===== config.mk =====
export PLATFORM = ihp-sg13g2
export DESIGN_NAME = conv_window_gen
export DESIGN_NICKNAME = d
export VERILOG_FILES = /design/src/rtl/conv_window_gen.sv
export SDC_FILE = /design/constraint.sdc
export NUM_CORES = 1
export LEC_CHECK = 0
export BUFFER_PORTS_ARGS = -buffer_cell sg13g2_buf_4
export CAP_MARGIN = 10
export CORE_AREA = 18 18 589 592
export DETAILED_ROUTE_END_ITERATION = 6
export DIE_AREA = 0 0 607 610
export PLACE_DENSITY = 0.55
export SYNTH_ARGS = -nofsm -noshare
export SYNTH_HDL_FRONTEND = slang
export SYNTH_SLANG_ARGS = --single-unit

===== constraint.sdc =====
create_clock -name clk -period 1.5 [get_ports clk]
set_input_delay 0.225 -clock clk [delete_from_list [all_inputs] [get_ports clk]]
set_output_delay 0.225 -clock clk [all_outputs]
set_load 0.005 [all_outputs]

===== src/rtl/conv_window_gen.sv =====
// Streaming 3x3 sliding-window generator: two line buffers plus a 3x3 register
// window. It emits one packed window per accepted pixel at rows/cols >= 2.
module conv_window_gen #(
    parameter int RESOLUTION      = 16,
    parameter int IMG_WIDTH       = 28,
    parameter int IMG_HEIGHT      = 28,
    parameter int WINDOW_ELEMENTS = 9
) (
    input  logic                                  clk,
    input  logic                                  rst,
    input  logic                                  in_valid,
    input  logic                                  in_sof,
    input  logic [RESOLUTION-1:0]                 in_pixel,
    output logic                                  win_valid,
    output logic [WINDOW_ELEMENTS*RESOLUTION-1:0] win_data,
    output logic                                  win_last,
    output logic                                  frame_done
);

    localparam int CW = $clog2(IMG_WIDTH);
    localparam int RH = $clog2(IMG_HEIGHT);

    logic [CW-1:0]         r_col;
    logic [RH-1:0]         r_row;
    logic [RESOLUTION-1:0] r_lb1 [IMG_WIDTH];
    logic [RESOLUTION-1:0] r_lb2 [IMG_WIDTH];
    logic [RESOLUTION-1:0] r_c2  [3];
    logic [RESOLUTION-1:0] r_c1  [3];
    logic                  r_win_valid;
    logic                  r_win_last;
    logic [WINDOW_ELEMENTS*RESOLUTION-1:0] r_win_data;

    logic [CW-1:0]         w_col;
    logic [RH-1:0]         w_row;
    logic [CW-1:0]         w_col_nxt;
    logic [RH-1:0]         w_row_nxt;
    logic                  w_col_end;
    logic                  w_row_end;
    logic                  w_fire;
    logic                  w_last;
    logic [RESOLUTION-1:0] w_new [3];
    logic [WINDOW_ELEMENTS*RESOLUTION-1:0] w_pack;

    // A start-of-frame pixel is forced to (0,0), overriding whatever the counters hold.
    always_comb begin
        w_col     = in_sof ? '0 : r_col;
        w_row     = in_sof ? '0 : r_row;
        w_col_end = (w_col == CW'(IMG_WIDTH - 1));
        w_row_end = (w_row == RH'(IMG_HEIGHT - 1));
        w_col_nxt = w_col_end ? '0 : w_col + 1'b1;
        w_row_nxt = w_row;
        if (w_col_end) begin
            w_row_nxt = w_row_end ? '0 : w_row + 1'b1;
        end
        w_fire    = in_valid && (w_row >= RH'(2)) && (w_col >= CW'(2));
        w_last    = in_valid && w_row_end && w_col_end;
    end

    always_comb begin
        w_new[0] = r_lb2[w_col];
        w_new[1] = r_lb1[w_col];
        w_new[2] = in_pixel;
        w_pack   = '0;
        for (int i = 0; i < 3; i++) begin
            w_pack[(WINDOW_ELEMENTS-1-3*i)*RESOLUTION +: RESOLUTION] = r_c2[i];
            w_pack[(WINDOW_ELEMENTS-2-3*i)*RESOLUTION +: RESOLUTION] = r_c1[i];
            w_pack[(WINDOW_ELEMENTS-3-3*i)*RESOLUTION +: RESOLUTION] = w_new[i];
        end
    end

    // Line buffers hold no reset: rows 0/1 are always written before a valid window reads them.
    always_ff @(posedge clk) begin
        if (in_valid) begin
            r_lb2[w_col] <= r_lb1[w_col];
            r_lb1[w_col] <= in_pixel;
        end
    end

    always_ff @(posedge clk or negedge rst) begin
        if (!rst) begin
            r_col       <= '0;
            r_row       <= '0;
            r_win_valid <= 1'b0;
            r_win_last  <= 1'b0;
            r_win_data  <= '0;
            for (int i = 0; i < 3; i++) begin
                r_c2[i] <= '0;
                r_c1[i] <= '0;
            end
        end else begin
            r_win_valid <= w_fire;
            r_win_last  <= w_last;
            if (in_valid) begin
                r_col <= w_col_nxt;
                r_row <= w_row_nxt;
                for (int i = 0; i < 3; i++) begin
                    r_c2[i] <= r_c1[i];
                    r_c1[i] <= w_new[i];
                end
            end
            if (w_fire) begin
                r_win_data <= w_pack;
            end
        end
    end

    assign win_valid  = r_win_valid;
    assign win_data   = r_win_data;
    assign win_last   = r_win_last;
    assign frame_done = r_win_last;

endmodule


# Yosys cells after proc, flatten, opt, wreduce, memory -nomap -nowiden
# Memory sizes are Yosys's and may differ from the RTL's.
# Index checks and enable logic that the tools add are counted.
totals:
  ram_bits: 896
  latchBits: 0
  elab_cells: 30
  mem_count: 2
  inputBits: 20
  reg_bits: 252
  mem_bits_ro: 0
op_classes:
  n_mux: 7
  reduce_logical: 4
  n_bitwise: 0
  add_sub_neg: 2
  n_shift: 0
  div: 0
  magnitude_cmp: 2
  n_eq_ne: 2
  n_mul: 0
memory_table:
  columns: ["memory", "depth", "word_bits", "rd", "rd_ports_with_merged_regs", "write_ports", "line", "rtl"]
  rows:
  - ["r_lb1", 28, 16, 1, 0, 1, "25", "logic [RESOLUTION-1:0] r_lb1 [IMG_WIDTH];"]
  - ["r_lb2", 28, 16, 1, 0, 1, "26", "logic [RESOLUTION-1:0] r_lb2 [IMG_WIDTH];"]
op_table:
  columns: ["cell", "n"]
  rows:
  - ["two-way mux 5 bit", 5]
  - ["adder 5 x 1 -> 5 bit, second input constant", 2]
  - ["equality test 5 bit, second input constant", 2]
  - ["greater-or-equal comparator 5 x 2 -> 1 bit, second input constant", 2]
  - ["logical AND 1 bit", 4]
  - ["two-way mux 1 bit", 2]

# Depth between registers and ports, before layout
logic_depth:
  word_depth: 4
  ltp_mapped: 12
  mapped_depth_nobuf: 7

# Least setup slack after synthesis
# OpenSTA, ideal clock, no wires.
synth_path:
  path_type: "register to register"
  from: "reg r_col[1]"
  to: "reg r_c1[20] (netlist name)"
  path_slack_ns: 0.107
  required_ns: 1.373
  t_arrival_ns: 1.266
  path_stages_with_launch: 12
  path_buffers: 5
  period_less_slack_ns: 1.393
  path_cell_list: "dfrbpq_1 > buf_8 > buf_16 > nor2b_2 > buf_8 > buf_16 > a221oi_1 > o21ai_1 > a221oi_1 > buf_8 > and4_1 > a21oi_1"
synth_between:
  elab_chain_len: 2
synth_lines:
  columns: ["item", "line", "rtl"]
  rows:
  - ["start, declared", "23", "logic [CW-1:0] r_col;"]
  - ["start signal, assigned", "94", "r_col <= w_col_nxt;"]
  - ["two-way mux 5 bit", "46", "w_col = in_sof ? '0 : r_col;"]
  - ["memory (28 x 16 bit)", null, null]
  - ["end signal, assigned by index", "98", "r_c1[i] <= w_new[i];"]
  - ["end, declared", "28", "logic [RESOLUTION-1:0] r_c1 [3];"]
# Every way passes these cells.
# A chain may end at the register's enable or synchronous reset.

# Worst setup path in the final report
layout_path:
  from: "reg r_col[0]"
  to: "reg r_c1[26] (netlist name)"
# The elaborated chain is that of the path after synthesis.

==> impl_results.md <==
- Status: complete, but fails checks
- Failing checks: max-fanout violations, negative setup slack
- Clk slew on worst S/H paths: 0.03 ns
- Critical path peak fanout: 8
- Hold slack: 0.153 ns
- CTS buffer count: 193
- Critical path's largest stage delay: roughly 0.36 ns
- Die H: slightly above 600 µm
- First-pass GRT wire length: roughly 350000 µm
- RSZ-0062 raised after global routing: true
- Routed vias/inst: 6.07
- CTS Sinks: 1148
- Crit. End Element: flop
- Fmax: roughly 0.56 GHz
- Peak VDD IR: between 15000 and 20000 µV
- Hold/Removal Path Class: input port to flop
- Post-DP HPWL: a little under 200000 µm
- Core Region: approximately 0.33 mm²
- Routed WL per cell: ~39 µm
- Max_cap viols: 0
- Post-route worst setup slack: -0.287 ns
- Clock Skew: roughly 0.012 ns
- Cell Area, Synth: around 0.097 mm²
- Setup TNS: -83.04 ns
- Syn_area_per_cell: roughly 22 µm²
- Max clock buf depth: 4
- Cell variety after synth: 35
- Syn Inst Count: 4523
- Htree depth: 5
- Largest cells by area after synthesis: dfrbpq_1 58%, mux2_1 13%, o21ai_1 4.8%
- Layout cell share with drive strength beyond 1: 20.4%
- Diode count: 0
- Yosys reg bits: 1148
- Final setup vio count: 745
- Top cell type's share of synthesized area: 57.8%
- IO Port Bufs: 166
- DRC: 0
- Crit Path Class: flop to flop
- Initial core utilization: 29.9%
- Seq/Total Area, Yosys: 57.8%
- Later-pin clock latency in the skew report: 0.44 ns
- CTS tree: done
- Tcrit/Tclk final: 119%
- CP Cell Sequence: buf_8 > buf_16 > buf_16 > buf_4 > buf_8 > mux2_1 > nor2_2 > a21oi_1 > a22oi_1 > buf_8 > and3_1 > a22oi_1
- Critical path arrival: 2.09 ns
- Post-Route WL: 253000 µm
- Num rows: 151
- Critical path's top delay family: buffers and inverters
- Die Span X: 607 µm
- Tap Cells: 0
- Via count: around 40000
- 1st-iter DRT viols: 2310
- Slowest-stage cell, CP: a22oi_1
- Top-count cell post-synth: dfrbpq_1
- Synth top cells by count: 1148 x dfrbpq_1, 687 x mux2_1, 516 x o21ai_1
- Ys flop type: dfrbpq_1
- Gpl congestion: 0.484
- Root Buffer: buf_16
- Worst slew pin tran: approximately 0.49 ns
- Initial antenna violation count: 6
- WP buf/inv: 6
- Slew Viols, Final: 0
- Worst Path Required: between 1.5 and 2 ns
- 1st-pass router iterations: 5
- Vias in the first global route: around 41000
- Max-fanout violation count: 1
- DIE AREA: approximately 0.37 mm²
- Most used cell, CP: buf_8
- GR Util All Layers: under 10%
- Post-DRT Antenna Nets: 0
- Yosys warning count: 1
- Worst Setup Start Kind: flop
- Ports: 167
- Synth-to-Final Area Change: 33.1%
- Overflow after GRT: 0
- LEAKAGE: between 10000 and 15000 nW
- Total Power: between 80 and 90 mW
- Power per Cell Area: 678 mW/mm²
- Fin crit period: 1.79 ns
- Max-slew headroom: between 80% and 90%
- Largest area contributor in the netlist: dfrbpq_1
- Final Hold Violating Endpoints: 0
- Layout Nets: 6521
- Largest net degree at the start of global routing: 17
[worst paths after layout]
check,from,end,slack [ns],depth (start not counted)
hold reg to reg,r_lb2[18][10]$_DFFE_PP_,r_lb2[18][10]$_DFFE_PP_,0.28,2
min in group asynchronous,rst,win_data[140]$_DFFE_PN0P_,0.48,3
max in group asynchronous,rst,r_c1[23]$_DFFE_PN0P_,0.49,5
setup / recovery,r_col[0]$_DFFE_PN0P_,r_c1[26]$_DFFE_PN0P_,-0.29,12
hold / removal,in_valid,r_row[1]$_DFFE_PN0P_,0.15,4
setup reg to reg,r_col[0]$_DFFE_PN0P_,r_c1[26]$_DFFE_PN0P_,-0.29,12
[what timing repair did]
action	CTS	global route
resized for setup	145	339
cloned	0	0
endpoints found under the hold margin	59	0
setup endpoints to repair	1053	1033
setup buffers	30	102
pin swaps	47	153
hold buffers	16	0
[report_power, final]
group	switching [mW]	internal, mW	total [mW]
clock network	9.98	20.3	30.3
logic	4.95	5.63	10.6
registers	1.25	45.7	47.0
total	16.2	71.6	87.8
[stage by stage]
step	instance area (µm²)	instances	util (%)	worst slack, ns
2_1_floorplan	104000	5418	-	0.107
3_3_place_gp	115000	6167	35.2	-0.435
3_5_place_dp	115000	6168	35.2	-0.441
4_1_cts	126000	6422	38.6	-0.305
5_1_grt	130000	6516	39.8	-0.384
6_report	130000	6516	39.8	-0.287
[flip-flops by register name, indices dropped and copies added (netlist names), 5 cells and up]
name      cells
win_data    144
r_lb1       448
r_c2         48
r_row         5
r_c1         48
r_lb2       448
r_col         5
[worst register-to-register path: cells and delay by family, from the launching register on]
kind | cells | stage delay, ns
buf+inv | 6 | 0.61
flops | 1 | 0.22
compound gates | 3 | 0.45
mux | 1 | 0.16
simple gates | 2 | 0.19
[cell usage in the layout (no fill, tap or decap), types with 148 or more instances in the layout]
master	instances
buf_4	302
dfrbpq_1	1143
a21oi_1	184
nor2_1	161
buf_8	346
nand2_1	456
tiehi	896
a22oi_1	148
o21ai_1	516
buf_2	186
buf_1	426
mux2_1	687
buf_16	333
[per-layer routing]
layer | global-route usage (%) | routed length, µm
Metal2 | 19.0 | 122000
Metal5 | 0 | 106
Metal3 | 15.4 | 123000
Metal4 | 0.231 | 7390
[cell type report]
class | instances | area [µm²]
tie | 896 | 6500
sequential | 1148 | 56200
timing repair buffer | 1400 | 23200
multi-input combinational | 2794 | 33700
clock inverter | 1 | 10.9
fill | 19223 | 196000
inverter | 68 | 377
clock buffer | 209 | 9480
[kinds of logic after synthesis]
| logic type | Yosys count | synth area share [%] |
|---|---|---|
| mux | 731 | 14.5 |
| simple gates | 1023 | 8.74 |
| other cells | 1 | 0.00746 |
| buf+inv | 580 | 8.28 |
| compound gates | 1040 | 10.7 |
| flops | 1148 | 57.8 |
Power figures use the tool's default switching activity.
